<file path="config.mk">
export PLATFORM = asap7
export DESIGN_NAME = ad7643_multi_reader
export DESIGN_NICKNAME = d
export VERILOG_FILES = /design/src/rtl/ad7643_multi_reader_pkg.sv /design/src/rtl/ad7643_multi_reader_shift.sv /design/src/rtl/ad7643_multi_reader.sv
export SDC_FILE = /design/constraint.sdc
export NUM_CORES = 1
export LEC_CHECK = 0
export BUFFER_PORTS_ARGS = -buffer_cell BUFx2_ASAP7_75t_R
export CELL_PAD_IN_SITES_DETAIL_PLACEMENT = 1
export CELL_PAD_IN_SITES_GLOBAL_PLACEMENT = 1
export CORE_MARGIN = 1
export CORE_UTILIZATION = 53
export CORNER = TC
export DETAILED_ROUTE_END_ITERATION = 7
export PLACE_DENSITY = 0.92
export SLEW_MARGIN = 20
export SYNTH_ARGS = -nofsm -noshare
export SYNTH_HDL_FRONTEND = slang
export SYNTH_HIERARCHICAL = 1
export SYNTH_MINIMUM_KEEP_SIZE = 0
export SYNTH_SLANG_ARGS = --single-unit
</file>
<file path="constraint.sdc">
# times in ps, capacitances in fF
create_clock -name CLK -period 1040 [get_ports CLK]
set_input_delay 208 -clock CLK [delete_from_list [all_inputs] [get_ports CLK]]
set_output_delay 208 -clock CLK [all_outputs]
set_load 0.5 [all_outputs]
</file>
<file path="src/rtl/ad7643_multi_reader_pkg.sv">
// ad_pkg: shared types and constants for the multi-channel AD7643 reader.
//   ad_state_t     : readout FSM states
//   ERR_RISE/FALL  : bit positions in the sticky ERR vector
//   SEQ_W / OVR_W  : widths of the frame sequence and overrun counters
package ad_pkg;
    typedef enum logic [2:0] {IDLE, CNV, WBH, WBL, SHIFT, STORE} ad_state_t;

    localparam int ERR_RISE = 0;   // BUSY never went high on all channels
    localparam int ERR_FALL = 1;   // BUSY never went low on all channels
    localparam int SEQ_W    = 16;
    localparam int OVR_W    = 8;
endpackage

</file>
<file path="src/rtl/ad7643_multi_reader_shift.sv">
// ad_serial_shift: DBITS-wide MSB-first deserializer for one ADC channel.
//   clk, rst_n : clock, async active-low reset
//   sample_en  : shift din in on this cycle
//   din        : serial data from the ADC
//   dout       : assembled word (first bit received ends up at the MSB)
module ad_serial_shift #(
    parameter int DBITS = 18
) (
    input  logic             clk,
    input  logic             rst_n,
    input  logic             sample_en,
    input  logic             din,
    output logic [DBITS-1:0] dout
);
    always_ff @(posedge clk or negedge rst_n) begin
        if (!rst_n)
            dout <= '0;
        else if (sample_en)
            // shift form also works for DBITS = 1
            dout <= (dout << 1) | DBITS'(din);
    end
endmodule

</file>
<file path="src/rtl/ad7643_multi_reader.sv">
// ad7643_multi_reader: drives NCH AD7643 ADCs sharing CS/SCLK, collects one
// DBITS sample per channel into a frame and offers it on a valid/ready stream.
//   CLK, RST_N          : clock, async active-low reset
//   EN, MODE, TRIG      : start control (MODE 0 single-shot on TRIG, 1 periodic)
//   ERR_CLR             : clears sticky ERR
//   ADCNVST/ADCS/ADSCLK : ADC control outputs
//   ADBUSY/ADSDOUT      : per-channel ADC status and serial data
//   SMP_DATA/VALID/READY: frame stream, channel k at [k*DBITS +: DBITS]
//   SMP_SEQ, OVERRUN    : frame counter (counts dropped frames too), drop count
//   ERR, ACTIVE         : BUSY timeout flags, FSM busy indicator
module ad7643_multi_reader
    import ad_pkg::*;
#(
    parameter int NCH      = 2,
    parameter int DBITS    = 18,
    parameter int CNV_CYC  = 4,
    parameter int SCLK_DIV = 2,
    parameter int PERIOD   = 250,
    parameter int BUSY_TO  = 255
) (
    input  logic                 CLK,
    input  logic                 RST_N,
    input  logic                 EN,
    input  logic                 MODE,
    input  logic                 TRIG,
    input  logic                 ERR_CLR,
    output logic [NCH-1:0]       ADCNVST,
    output logic                 ADCS,
    output logic                 ADSCLK,
    input  logic [NCH-1:0]       ADBUSY,
    input  logic [NCH-1:0]       ADSDOUT,
    output logic [NCH*DBITS-1:0] SMP_DATA,
    output logic                 SMP_VALID,
    input  logic                 SMP_READY,
    output logic [SEQ_W-1:0]     SMP_SEQ,
    output logic [OVR_W-1:0]     OVERRUN,
    output logic [1:0]           ERR,
    output logic                 ACTIVE
);
    ad_state_t                  state;
    logic [15:0]                cnt;     // CNV width / BUSY timeout counter
    logic [15:0]                dcnt;    // SCLK half-period divider
    logic [7:0]                 bcnt;    // bit index within the frame
    logic [15:0]                ptmr;    // period timer
    logic                       pend;    // periodic start fell due while busy
    logic                       tick;
    logic                       go;
    logic                       sample_en;
    logic [1:0]                 err_set;
    logic [NCH-1:0][DBITS-1:0]  shreg;

    assign tick      = EN && MODE && (ptmr == 16'd0);
    assign go        = EN && ((!MODE && TRIG) || (MODE && (tick || pend)));
    // ADC drives the bit while SCLK is high; take it on the last high cycle
    assign sample_en = (state == SHIFT) && ADSCLK && (dcnt == 16'(SCLK_DIV - 1));
    assign ACTIVE    = (state != IDLE);

    always_comb begin
        err_set           = '0;
        err_set[ERR_RISE] = (state == WBH) && !(&ADBUSY)      && (cnt == 16'(BUSY_TO - 1));
        err_set[ERR_FALL] = (state == WBL) && (ADBUSY != '0)  && (cnt == 16'(BUSY_TO - 1));
    end

    always_ff @(posedge CLK or negedge RST_N) begin
        if (!RST_N)
            ptmr <= '0;
        else if (EN && MODE)
            ptmr <= (ptmr == 16'(PERIOD - 1)) ? 16'd0 : ptmr + 16'd1;
        else
            ptmr <= '0;
    end

    always_ff @(posedge CLK or negedge RST_N) begin
        if (!RST_N) begin
            state   <= IDLE;
            ADCNVST <= '0;
            ADCS    <= 1'b1;
            ADSCLK  <= 1'b0;
            cnt     <= '0;
            dcnt    <= '0;
            bcnt    <= '0;
            pend    <= 1'b0;
            ERR     <= '0;
        end else begin
            // a timeout in the clearing cycle still lands
            ERR <= (ERR_CLR ? 2'b00 : ERR) | err_set;

            if (!(EN && MODE))
                pend <= 1'b0;
            else if (tick && state != IDLE)
                pend <= 1'b1;

            case (state)
                IDLE: if (go) begin
                    state   <= CNV;
                    ADCNVST <= '1;
                    cnt     <= '0;
                    pend    <= 1'b0;
                end
                CNV: if (cnt == 16'(CNV_CYC - 1)) begin
                    ADCNVST <= '0;
                    cnt     <= '0;
                    state   <= WBH;
                end else
                    cnt <= cnt + 16'd1;
                WBH: if (&ADBUSY) begin
                    cnt   <= '0;
                    state <= WBL;
                end else if (err_set[ERR_RISE])
                    state <= IDLE;
                else
                    cnt <= cnt + 16'd1;
                WBL: if (ADBUSY == '0) begin
                    ADCS   <= 1'b0;
                    ADSCLK <= 1'b0;
                    dcnt   <= '0;
                    bcnt   <= '0;
                    state  <= SHIFT;
                end else if (err_set[ERR_FALL])
                    state <= IDLE;
                else
                    cnt <= cnt + 16'd1;
                SHIFT: if (dcnt == 16'(SCLK_DIV - 1)) begin
                    dcnt <= '0;
                    if (!ADSCLK)
                        ADSCLK <= 1'b1;
                    else begin
                        ADSCLK <= 1'b0;
                        if (bcnt == 8'(DBITS - 1)) begin
                            ADCS  <= 1'b1;
                            state <= STORE;
                        end else
                            bcnt <= bcnt + 8'd1;
                    end
                end else
                    dcnt <= dcnt + 16'd1;
                STORE: state <= IDLE;
                default: state <= IDLE;
            endcase
        end
    end

    // Output register: a frame finishing while the previous one is still
    // unaccepted is dropped, but still consumes a sequence number.
    always_ff @(posedge CLK or negedge RST_N) begin
        if (!RST_N) begin
            SMP_DATA  <= '0;
            SMP_VALID <= 1'b0;
            SMP_SEQ   <= '0;
            OVERRUN   <= '0;
        end else if (state == STORE) begin
            SMP_SEQ <= SMP_SEQ + SEQ_W'(1);
            if (!SMP_VALID || SMP_READY) begin
                SMP_DATA  <= shreg;
                SMP_VALID <= 1'b1;
            end else if (OVERRUN != '1)
                OVERRUN <= OVERRUN + OVR_W'(1);
        end else if (SMP_VALID && SMP_READY)
            SMP_VALID <= 1'b0;
    end

    for (genvar k = 0; k < NCH; k++) begin : g_ch
        ad_serial_shift #(.DBITS(DBITS)) u_shift (
            .clk       (CLK),
            .rst_n     (RST_N),
            .sample_en (sample_en),
            .din       (ADSDOUT[k]),
            .dout      (shreg[k])
        );
    end
endmodule

</file>
## Yosys cells after proc, flatten, opt, wreduce, memory -nomap -nowiden

Index checks and enable logic that the tools add are counted.

- Flip-flop bits (word level): 163
- Output and inout bits: 68

- $add $sub $neg: 6
- Eq/ne operators: 24
- Multiplexer cells: 46
- Bitwise gates (word level): 4
- Reduce and logical (&&, ||, !) cells: 39

Operators by type and width:

| cell | number |
|---|---|
| $mux W16 | 10 |
| $add A16 B1 Y16 const B | 4 |
| $pmux W16 S4 | 1 |
| $or A18 B1 Y18 | 2 |
| $eq A16 B8 Y1 const B | 2 |
| $mux W8 | 4 |
| $pmux W16 S2 | 1 |
| $mux W3 | 9 |
| $add A8 B1 Y8 const B | 2 |
| $eq A16 B1 Y1 const B | 1 |
| $eq A16 B2 Y1 const B | 1 |
| $logic_not A16 Y1 | 1 |
| $pmux W8 S2 | 1 |
| $pmux W3 S5 | 1 |
| $reduce_and A5 Y1 | 3 |
| $logic_and A1 B1 Y1 | 13 |
| $mux W1 | 13 |
| $ne A2 B2 Y1 const B | 6 |
| $ne A3 B2 Y1 const B | 3 |
| $reduce_and A3 Y1 | 3 |
| $eq A8 B5 Y1 const B | 1 |
| $ne A2 B1 Y1 const B | 4 |
| $ne A8 B8 Y1 const B | 1 |
| $reduce_and A2 Y1 | 4 |
| other kinds (16) | 28 |

## Logic depth before layout (Yosys ltp)

Gate-level depths: netlist (run 1).

- Word-level depth: 8
- Gate-level depth with buffers: 8

## By module

The synthesis (run 1) kept the hierarchy.

By module, submodules not included:

| module | times used | cells an instance | area an instance (um^2) |
|---|---|---|---|
| ad7643_multi_reader | 1 | 662 | 94.420 |
| ad_serial_shift | 2 | 77 | 11.956 |

## Least setup slack after synthesis (run 1)

Ideal clock, no wire load.

- Path kind: in2reg
- Start: input EN
- End: register cnt[2]
- Setup time: 21.4 ps
- Arrival: 438.0 ps
- Required time: 1018.6 ps
- Path slack: 580.6 ps
- Stages: 8
- Path buffers: 2
- Cells stage by stage: BUFx2 > AND3x1 > AND3x1 > AO21x1 > AND2x2 > BUFx2 > AND4x1 > AO221x1

- Cells in the longest elaborated chain, start to end: 8

RTL lines:

| element | line | text |
|---|---|---|
| start: declaration | ad7643_multi_reader.sv:23 | `input logic EN,` |
| $logic_and A1 B1 Y1 (2 in series) | ad7643_multi_reader.sv:52 | `assign tick = EN && MODE && (ptmr == 16'd0);` |
| $logic_or A1 B1 Y1 | ad7643_multi_reader.sv:53 | `assign go = EN && ((!MODE && TRIG) \|\| (MODE && (tick \|\| pend)));` |
| $logic_and A1 B1 Y1 | ad7643_multi_reader.sv:53 |  |
| $logic_or A1 B1 Y1 | ad7643_multi_reader.sv:53 |  |
| $logic_and A1 B1 Y1 * | ad7643_multi_reader.sv:53 |  |
| $ne A2 B2 Y1 (no source line) * | n/a |  |
| $reduce_and A5 Y1 (no source line) * | n/a |  |
| end signal: assignment | ad7643_multi_reader.sv:105 | `cnt <= cnt + 16'd1;` |
| end signal: assignment | ad7643_multi_reader.sv:112 | `cnt <= cnt + 16'd1;` |
| end signal: assignment | ad7643_multi_reader.sv:122 | `cnt <= cnt + 16'd1;` |
| end: declaration | ad7643_multi_reader.sv:41 | `logic [15:0] cnt;` |

Mark *: on every way between the ends. The rest lies on a longest branch, timed or not.
A chain may end at the register's enable or synchronous reset.

## Worst setup path in the final report (run 1)

- Start: register state[2]
- End: register bcnt[7]

- Cells in the longest elaborated chain, start to end: 3

RTL lines:

| element | line | text |
|---|---|---|
| start: declaration | ad7643_multi_reader.sv:40 | `ad_state_t state;` |
| start signal: assignment | ad7643_multi_reader.sv:75 | `state <= IDLE;` |
| start signal: assignment | ad7643_multi_reader.sv:95 | `state <= CNV;` |
| start signal: assignment | ad7643_multi_reader.sv:103 | `state <= WBH;` |
| $eq A3 B3 Y1 / $eq A3 B2 Y1 (equally long branches) | ad7643_multi_reader.sv:93 | `case (state)` |
| $ne A2 B2 Y1 (no source line) (tied with other cells) | n/a |  |
| $reduce_and A5 Y1 (no source line) | n/a |  |
| end signal: assignment | ad7643_multi_reader.sv:133 | `bcnt <= bcnt + 8'd1;` |
| end: declaration | ad7643_multi_reader.sv:43 | `logic [7:0] bcnt;` |

Several ways; a longest one is shown, not always the timed one.

==> run metrics, run 1 <==
most used standard cell by instance count after synthesis=DFFASRHQNx1_ASAP7_75t_R; largest clock skew in the final design=6.48 ps; post-cts gate resize count=0; largest cells by area after synthesis=DFFASRHQNx1_ASAP7_75t_R (52%), AO21x1_ASAP7_75t_R (6.3%), INVx1_ASAP7_75t_R (5.3%); ranking of synthesized cells by instance count=DFFASRHQNx1_ASAP7_75t_R (162), INVx1_ASAP7_75t_R (143), AO21x1_ASAP7_75t_R (85), NAND2x1_ASAP7_75t_R (56), NOR2x1_ASAP7_75t_R (53); type of element capturing the critical path=flop; final RePlAce weighted congestion=0.528; vertical die dimension=16.9 um; vias in the first global route=7,494; number of warnings reported in the yosys synthesis log=34; Async S/R FF share, synth=100%; mean post-synth cell area=0.145 um2; Clk pin slew, worst setup/hold paths=19 ps; CP Max Fanout=34; Data arrival, critical path=555 ps; ant diodes=0; count of input and output buffers=78; Post-Layout Inst Area=137 um2; power density over cell area=2180 nW/um2; CTS Buf Count=17; number of max-slew violations in the final report=0; Final #Nets=1,053; Vias=7,838; RSZ-0062 raised after global routing=false; minimum clock period after layout=491 ps; fraction of layout cells with a size suffix above 1=21.7%; largest family of logic cells by synthesized area=simple AND/OR/NAND/NOR gates; Layout area overhead=15.6%; total track usage=9.39%; width of the die=16.9 um; standard cell area after detailed placement=131 um2; first-pass GRT wire length=3580 um; outcome=finished, final reports clean; adder-cell share of the synthesized area=0%; top cell type's share of synthesized area=51.9%; leakage power figure=102 nW; fill cell count=1,636; number of placed instances with taps included=1,131; first-pass iteration count of the detailed router=4; post-route antenna net violation count=0; maximum resistive drop on vdd=883 uV; synthesized-area fraction occupied by ao, oa, aoi and oai cells=15.8%; nature of the critical path startpoint=flop; total number of H-tree levels=4; number of cells in the finished layout apart from fillers=1,165; cell count after synthesis=816; Worst Setup Slack post-DPL=541 ps; via density per instance=6.73; summed instance area of the synthesized netlist=118 um2; Finish-stage setup viols=0; total wire length after detailed routing=2170 um; num rows=55; max_slew headroom=22.4%; Core Box Area=221 um2; transition at the pin with the smallest max-transition slack=248 ps; accumulated negative setup slack=0 ps; Clk Latency, worst-skew pair=86 ps; Remaining DRCs=0; cts-stage hold buffer count=0; area share of xor/xnor cells in the synthesized design=2.86%; post-synthesis cell type with the largest combined area=DFFASRHQNx1_ASAP7_75t_R; Top-Level Pins=79; Clock Tree Buf Depth=2; Clock Tree Root=BUFx4_ASAP7_75t_R; clk sink count=162; Congestion Overflow GR=0; CTS tree=built; proportion of synthesized chip area in sequential cells=51.9%; number of DRC markers in iteration 0=195; Netlist cell types=34; final-report hold violation count=0; average wire per standard cell=1.87 um; full die area=287 um2; post-CTS repair timing setup buffer count=0; max capacitance violation total=0; class of the most critical hold timing path=reg -> reg; worst path required time=1105 ps; starting density of the core=53.5%; Post-DP HPWL=1480 um; Fmax achieved=2.04 GHz; post-synthesis register bit count=162; final core utilization=61.8%; share of the clock period used by the worst path after layout=47.2%; start-to-end type of the worst setup path=reg -> reg; flip-flop cell with the highest count after synthesis=DFFASRHQNx1_ASAP7_75t_R; least setup slack across all paths after layout=549 ps; pin count of the biggest net entering global routing=95; area share of and/or/nand/nor cells after synthesis=20.8%
==> critical path, stage by stage, from the launching register on <==
cell and delay [ps]:
DFFASRHQNx1_ASAP7_75t_R 92, INVx1_ASAP7_75t_R 38, AND3x1_ASAP7_75t_R 93, AND4x1_ASAP7_75t_R 50, BUFx3_ASAP7_75t_R 28, BUFx16f_ASAP7_75t_R 31
BUFx16f_ASAP7_75t_R 29, AND2x2_ASAP7_75t_R 40, AND4x1_ASAP7_75t_R 34, AO21x1_ASAP7_75t_R 16
==> through the flow <==
step / total power [W] / hold WS (ps)
2_1_floorplan: 0.000134 / 53.7
3_3_place_gp: 0.000142 / 56.1
3_5_place_dp: 0.000142 / 56.6
4_1_cts: 0.000299 / 56.1
5_1_grt: 0.000307 / 56.9
6_report: 0.000298 / 55.3
==> cells in the final DEF (no fill, tap or decap), drive strengths merged, types with 20 or more instances in the layout <==
cell type  instances
DFFASRHQN        162
TIEHI            162
INV              154
BUF              103
AO21              85
NAND2             56
NOR2              53
OA21              51
OR3               34
AND4              26
AND3              26
OAI21             24
OR4               20
AND2              20
==> report_power, final <==
part	leakage, nW	internal [W]	switching [W]
logic	69.9	0.00000643	0.0000122
clock network	7.11	0.0000821	0.0000767
registers	25.2	0.000118	0.00000230
total	102	0.000207	0.0000912
==> cell families after synthesis <==
family | count (synthesis)
AO/OA/AOI/OAI | 184
XOR/XNOR | 21
buffers and inverters | 179
flip-flops | 162
other | 3
AND/OR/NAND/NOR | 267
==> sequential cells by signal, indices dropped and copies added, names as in the netlist <==
| signal | count |
|---|---|
| ADCNVST | 1 |
| ADCS | 1 |
| ADSCLK | 1 |
| ERR | 2 |
| OVERRUN | 8 |
| SMP_DATA | 36 |
| SMP_SEQ | 16 |
| SMP_VALID | 1 |
| bcnt | 8 |
| cnt | 16 |
| dcnt | 16 |
| g_ch.u_shift/dout | 36 |
| pend | 1 |
| ptmr | 16 |
| state | 3 |
==> routing by layer <==
layer  vias up  GRT usage, %  wire length (um)
M1        2968             -                 -
M2        4448          22.4               820
M3         360          19.3              1140
M4          62          1.95               164
M5           0          2.49                52
M6           0             0                 0
M7           -             0                 0
==> path summary, 6_finish.rpt <==
path                            slack, ps     endpoint      from  cells after the start
worst max-delay path                  549      bcnt[7]  state[2]                      9
worst min-delay path                   55       ERR[1]    ERR[1]                      1
worst max register to register        549      bcnt[7]  state[2]                      9
worst min register to register         55       ERR[1]    ERR[1]                      1
max in group asynchronous             680     state[1]     RST_N                      2
min in group asynchronous             154  SMP_DATA[8]     RST_N                      1
==> cell type report <==
class,count,area [um2],area share (%)
clock buffers,20,3.82,2.79
clock inverters,12,1.62,1.18
repair buffers,83,6.62,4.84
inverters,144,6.31,4.62
flip-flops and latches,162,61.4,44.9
well taps,110,3.21,2.35
multi-input cells,472,46.7,34.1
tie cells,162,7.09,5.18
(Power assumes the default switching activity.)
==> run 2, diff against run 1 <==
--- a/config.mk
+++ b/config.mk
@@ -9,10 +9,10 @@
 export CELL_PAD_IN_SITES_DETAIL_PLACEMENT = 1
 export CELL_PAD_IN_SITES_GLOBAL_PLACEMENT = 1
 export CORE_MARGIN = 1
-export CORE_UTILIZATION = 53
+export CORE_UTILIZATION = 44
 export CORNER = TC
 export DETAILED_ROUTE_END_ITERATION = 7
-export PLACE_DENSITY = 0.92
+export PLACE_DENSITY = 0.82
 export SLEW_MARGIN = 20
 export SYNTH_ARGS = -nofsm -noshare
 export SYNTH_HDL_FRONTEND = slang
==> constraint.sdc (replaced) <==
# times in ps, capacitances in fF
create_clock -name CLK -period 420 [get_ports CLK]
set_input_delay 84 -clock CLK [delete_from_list [all_inputs] [get_ports CLK]]
set_output_delay 84 -clock CLK [all_outputs]
set_load 0.5 [all_outputs]
==> run 2 against run 1 <==
Against the previous run: fmax up 27%; combinational power grew to 2.5 times the previous value; cell area is 0.94% higher; routed wire length down 1.2%; power rose by 150%; sequential share of layout area fell by 0.42 points; utilization fell by 9.7 points; via count decreased by 1.5%; largest cell class unchanged; largest power group unchanged.
==> run metrics, run 2 (synthesized netlist as in run 1, its figures left out) <==
transition at the pin with the smallest max-transition slack=212 ps; footprint of the multi-input gates=46.7 um2; accumulated negative setup slack=0 ps; post-route antenna net violation count=0; Vias=7,721; first-pass GRT wire length=3540 um; CTS Buf Count=17; Remaining DRCs=0; ant diodes=0; max_slew headroom=33.7%; pin count of the biggest net entering global routing=73; proportion of power drawn by combinational gates=6.4%; RSZ-0062 raised after global routing=false; class of the most critical hold timing path=in -> reg; power density over cell area=5360 nW/um2; commonest cells after routing, fill and taps aside=DFFASRHQNx1_ASAP7_75t_R (162), TIEHIx1_ASAP7_75t_R (162), INVx1_ASAP7_75t_R (143), AO21x1_ASAP7_75t_R (85), BUFx2_ASAP7_75t_R (77); minimum clock period after layout=386 ps; wl on M2=862 um; via density per instance=6.56; M4 Routed Length=149 um; worst hold slack=9.71 ps; Clock power frac=53.2%; proportion of total power due to net switching=31.5%; total number of H-tree levels=4; worst hold stages=2; number of max-slew violations in the final report=0; M3 wire length=1090 um; post-CTS repair timing setup buffer count=0; nature of the critical path startpoint=flop; Core Box Area=265 um2; portion of total power attributed to sequential cells=40.3%; share of the clock period used by the worst path after layout=92.0%; Layout area overhead=16.6%; final RePlAce weighted congestion=0.528; count of cells along the worst register-to-register path=5; setup slack, reg-to-reg=34 ps; type of element capturing the critical path=flop; Crit Reg-Reg Endpoint=g_ch[1].u_shift/dout[13]; largest registers ranked by flip-flop count=SMP_DATA: 36 flops, g_ch.u_shift/dout: 36 flops; Fmax achieved=2.59 GHz; destination of the worst hold path=ERR[0]; maximum resistive drop on vdd=2520 uV; worst path required time=483 ps; Finish-stage setup viols=0; first-pass iteration count of the detailed router=4; worst min-delay path startpoint=ERR_CLR; Data arrival, critical path=449 ps; final-report hold violation count=0; max capacitance violation total=0; Clock Tree Root=BUFx4_ASAP7_75t_R; fraction of layout cells with a size suffix above 1=21.9%; number of DRC markers in iteration 0=219; Critical R2R Launch=dcnt[7]; CP Max Fanout=72; cts-stage hold buffer count=0; area taken by flip-flops and latches=61.4 um2; Post-DP HPWL=1530 um; power after layout=0.000739 W; full die area=339 um2; power dissipated by switching net loads=0.000233 W; CTS tree=built; leakage power figure=102 nW; largest clock skew in the final design=6.97 ps; total wire length after detailed routing=2150 um; Clk pin slew, worst setup/hold paths=19 ps; outcome=finished, final reports clean; Congestion Overflow GR=0; vertical die dimension=18.4 um; average wire per standard cell=1.82 um; starting density of the core=44.6%; clk sink count=162; count of input and output buffers=78; Final #Nets=1,056; Pint=0.000506 W; total track usage=7.77%; Clock Tree Buf Depth=2; Top-Level Pins=79; start-to-end type of the worst setup path=reg -> reg; num rows=60; vias in the first global route=7,319; Clk Latency, worst-skew pair=86 ps; fill cell count=1,827; width of the die=18.4 um; post-cts gate resize count=0
run 2: cell count changes in the layout (fill, tap and decap cells not counted), sizes merged:
cell,change
INV,-3
CKINVDC,+4
BUF,+1
run 2: how the worst max path moves through the flow:
stage / from / to / slack, ps / cells after the start
detailed placement: ptmr[4] / ptmr[15] / 56 / 6
CTS: ptmr[4] / ptmr[15] / 51 / 6
finish: dcnt[7] / g_ch[1].u_shift/dout[13] / 34 / 5
global route: ptmr[4] / ptmr[15] / 42 / 6
global placement: ptmr[5] / ptmr[15] / 62 / 6
floorplan: ptmr[0] / ptmr[15] / 69 / 7
run 2: final cells by class:
class / instances / area share [%]
sequential: 162 / 44.5
multi-input combinational: 472 / 33.8
tie: 162 / 5.13
timing repair buffer: 86 / 4.94
inverter: 144 / 4.57
clock buffer: 18 / 2.59
tap: 120 / 2.54
clock inverter: 13 / 1.92
run 2: worst max-delay path, stage by stage, from the launching register on:
cell and delay, ps:
DFFASRHQNx1_ASAP7_75t_R 84, AND4x1_ASAP7_75t_R 40, AND5x1_ASAP7_75t_R 52, AND4x1_ASAP7_75t_R 42, BUFx6f_ASAP7_75t_R 36, OA21x2_ASAP7_75t_R 49
run 2: power by group through the flow:
stage	Sequential, W	Clock (W)	Combinational (W)
floorplan	0.000305	0	0.0000270
global placement	0.000306	0	0.0000470
detailed placement	0.000306	0	0.0000476
CTS	0.000298	0.000400	0.0000477
global route	0.000298	0.000413	0.0000516
finish	0.000298	0.000394	0.0000476
run 2: per-stage QoR:
stage	std cells	util, %	instance area, um2	setup slack (ps)
detailed placement	1146	49.7	132	55.9
CTS	1177	52.1	138	50.7
global route	1177	52.1	138	42.2
finish	1177	52.1	138	33.7
global placement	1146	49.7	132	61.6
floorplan	975	-	125	69.2
run 2: routing by layer:
metal / up-vias / track usage [%] / share of wire (%)
M2: 4357 / 18.3 / 40
M4: 62 / 2.14 / 6.9
M6: 0 / 0 / 0
M5: 0 / 1.76 / 2.1
M1: 2972 / - / -
M7: - / 0 / 0
M3: 330 / 15.9 / 51
==> run 3, diff against run 2 <==
--- a/config.mk
+++ b/config.mk
@@ -5,14 +5,15 @@
 export SDC_FILE = /design/constraint.sdc
 export NUM_CORES = 1
 export LEC_CHECK = 0
+export ABC_AREA = 1
 export BUFFER_PORTS_ARGS = -buffer_cell BUFx2_ASAP7_75t_R
 export CELL_PAD_IN_SITES_DETAIL_PLACEMENT = 1
 export CELL_PAD_IN_SITES_GLOBAL_PLACEMENT = 1
 export CORE_MARGIN = 1
-export CORE_UTILIZATION = 44
+export CORE_UTILIZATION = 34
 export CORNER = TC
 export DETAILED_ROUTE_END_ITERATION = 7
-export PLACE_DENSITY = 0.82
+export PLACE_DENSITY = 0.67
 export SLEW_MARGIN = 20
 export SYNTH_ARGS = -nofsm -noshare
 export SYNTH_HDL_FRONTEND = slang
==> constraint.sdc (replaced) <==
# times in ps, capacitances in fF
create_clock -name CLK -period 420 [get_ports CLK]
set_input_delay 84 -clock CLK [delete_from_list [all_inputs] [get_ports CLK]]
set_output_delay 84 -clock CLK [all_outputs]
set_load 10 [all_outputs]
==> run 3 against run 2 <==
Against the previous run: via count grew 6.8%; flip-flop and latch count is the same; largest cell class unchanged; critical path type unchanged; sequential power grew 78%; register-to-register slack gained 12 ps; clock power grew 1%; cell area grew 12%; largest power group is now combinational logic; worst hold slack gained 1.1 ps; final cell count grew 15%.
==> run metrics, run 3 <==
worst hold stages=2; leakage power figure=109 nW; CP bufs+invs=2; proportion of total power due to net switching=47.1%; Cell Chain, Critical Path=INVx4 -> AND3x1 -> INVx5 -> OR3x1 -> NOR2x1 -> NAND2x1 -> XOR2x2; CTS tree=built; number of max-slew violations in the final report=0; Core Box Area=390 um2; Clock Tree Buf Depth=2; post-synthesis cell type with the largest combined area=DFFASRHQNx1_ASAP7_75t_R; power dissipated by switching net loads=0.000776 W; Netlist cell types=34; Data arrival, critical path=442 ps; RSZ-0062 raised after global routing=false; synthesized-area fraction occupied by ao, oa, aoi and oai cells=13.6%; num rows=73; largest registers ranked by flip-flop count=SMP_DATA: 36 flops, g_ch.u_shift/dout: 36 flops; Final #Nets=1,212; Clock Tree Root=BUFx4_ASAP7_75t_R; ranking of synthesized cells by instance count=NAND2x1_ASAP7_75t_R (170), DFFASRHQNx1_ASAP7_75t_R (162), INVx1_ASAP7_75t_R (145), NOR2x1_ASAP7_75t_R (109), AO21x1_ASAP7_75t_R (71); Vias=8,246; post-synthesis register bit count=162; Clk Latency, worst-skew pair=89 ps; final-report hold violation count=0; summed instance area of the synthesized netlist=133 um2; final RePlAce weighted congestion=0.523; first-pass GRT wire length=3970 um; total number of H-tree levels=4; kind of cell with the highest combined delay on the critical path=simple AND/OR/NAND/NOR gates; flip-flop cell with the highest count after synthesis=DFFASRHQNx1_ASAP7_75t_R; CTS Buf Count=17; max capacitance violation total=0; width of the die=21.8 um; crit path max-delay cell type=DFFASRHQNx1_ASAP7_75t_R; largest clock skew in the final design=8.06 ps; pin count of the biggest net entering global routing=62; Layout area overhead=15.6%; Pint=0.000870 W; Worst path depth=7; largest cells by area after synthesis=DFFASRHQNx1_ASAP7_75t_R (46%), NAND2x1_ASAP7_75t_R (11%), NOR2x1_ASAP7_75t_R (7.2%); M3 wire length=1160 um; power density over cell area=10,700 nW/um2; vias in the first global route=8,026; start-to-end type of the worst setup path=reg -> reg; share of the clock period used by the worst path after layout=89.2%; adder-cell share of the synthesized area=0%; total wire length after detailed routing=2360 um; post-CTS repair timing setup buffer count=0; mean post-synth cell area=0.139 um2; proportion of synthesized chip area in sequential cells=46.1%; CP Max Fanout=11; portion of total power attributed to sequential cells=32.3%; max_slew headroom=53.6%; post-route antenna net violation count=0; type of element capturing the critical path=flop; Post-DP HPWL=1750 um; average wire per standard cell=1.73 um; via density per instance=6.07; fill cell count=2,381; count of cells along the worst register-to-register path=7; total track usage=6.35%; area share of xor/xnor cells in the synthesized design=3.73%; Congestion Overflow GR=0; maximum resistive drop on vdd=4220 uV; most used standard cell by instance count after synthesis=NAND2x1_ASAP7_75t_R; worst path required time=487 ps; ant diodes=0; cts-stage hold buffer count=0; accumulated negative setup slack=0 ps; wl on M2=1030 um; first-pass iteration count of the detailed router=3; fraction of layout cells with a size suffix above 1=20.3%; minimum clock period after layout=375 ps; post-cts gate resize count=0; full die area=475 um2; commonest non-fill, non-tap cell in the layout=NAND2x1_ASAP7_75t_R; proportion of power drawn by combinational gates=43.5%; nature of the critical path startpoint=flop; outcome=finished, final reports clean; Top-Level Pins=79; Clk pin slew, worst setup/hold paths=17 ps; transition at the pin with the smallest max-transition slack=148 ps; Finish-stage setup viols=0; vertical die dimension=21.8 um; area share of and/or/nand/nor cells after synthesis=27.8%; power after layout=0.00165 W; number of DRC markers in iteration 0=159; clk sink count=162; M4 Routed Length=118 um; starting density of the core=34.2%; cell count after synthesis=956; top cell type's share of synthesized area=46.1%; Async S/R FF share, synth=100%; Remaining DRCs=0; commonest cells after routing, fill and taps aside=NAND2x1_ASAP7_75t_R (170), DFFASRHQNx1_ASAP7_75t_R (162), TIEHIx1_ASAP7_75t_R (162), INVx1_ASAP7_75t_R (145), NOR2x1_ASAP7_75t_R (109); class of the most critical hold timing path=in -> reg; slowest cell delay on critical path=99 ps; Fmax achieved=2.67 GHz; Clock power frac=24.2%; number of warnings reported in the yosys synthesis log=34; count of input and output buffers=78; largest family of logic cells by synthesized area=simple AND/OR/NAND/NOR gates
## run 3: changes by cell type in the layout (fill, tap and decap cells not counted), sizes merged, moves of 9 or more
cell	before	now
NOR2	53	115
AOI21	3	12
OA21	51	7
NAND2	56	196
OR4	20	2
XOR2	4	29
AO21	85	71
OR3	34	8
OAI21	24	64
OR2	18	0
INV	151	183
XNOR2	17	2
AND4	26	5
## run 3: per-stage QoR
step                util (%)  hold slack [ps]  cells  setup slack (ps)  cell area, um2
floorplan                  -             54.6   1115              77.6             140
global placement        38.1             56.5   1328              54.4             148
detailed placement      38.1             56.9   1328              46.7             148
CTS                     39.5             6.70   1359              42.9             154
global route            39.5             5.88   1359              25.2             154
finish                  39.5             10.8   1359              45.3             154
## run 3: cell type report
type / instances / area [um2] / share of cell area, %
clock buffer: 20 / 3.85 / 2.50
timing repair buffer: 91 / 7.14 / 4.64
multi-input combinational: 592 / 60.1 / 39.1
sequential: 162 / 61.4 / 39.9
clock inverter: 11 / 1.76 / 1.15
inverter: 175 / 8.30 / 5.39
tap: 146 / 4.26 / 2.77
tie: 162 / 7.09 / 4.60
## run 3: kinds of logic (layout without fill, tap and decap cells)
kind of cell	Yosys count	in the layout
DFF	162	162
other	3	162
buffers and inverters	199	297
AOI/OAI and AO/OA	171	171
xor gates and xnor gates	31	31
and+or+nand+nor	390	390
## run 3: power groups by stage
| stage | combinational [W] | clock [W] | sequential [W] |
|---|---|---|---|
| floorplan | 0.000615 | 0 | 0.000526 |
| global placement | 0.000720 | 0 | 0.000540 |
| detailed placement | 0.000722 | 0 | 0.000541 |
| CTS | 0.000724 | 0.000406 | 0.000533 |
| global route | 0.000751 | 0.000420 | 0.000539 |
| finish | 0.000716 | 0.000399 | 0.000531 |
## run 3: final timing paths
kind                                               from                 endpoint  slack, ps
max in group asynchronous                         RST_N               OVERRUN[3]        287
worst max-delay path                           state[0]               OVERRUN[1]         45
min in group asynchronous                         RST_N             SMP_DATA[24]         11
worst min-delay path                          SMP_READY                SMP_VALID         11
worst min register to register  g_ch[0].u_shift/dout[0]  g_ch[0].u_shift/dout[0]         56
worst max register to register                 state[0]               OVERRUN[1]         45
## run 3: layer usage
| layer | track usage, % | share of wire, % | vias up |
|---|---|---|---|
| M7 | 0 | 0 | - |
| M6 | 0 | 0 | 0 |
| M1 | - | - | 3260 |
| M3 | 12.6 | 49 | 227 |
| M4 | 1.81 | 5.0 | 57 |
| M2 | 15.2 | 44 | 4702 |
| M5 | 1.51 | 2.0 | 0 |
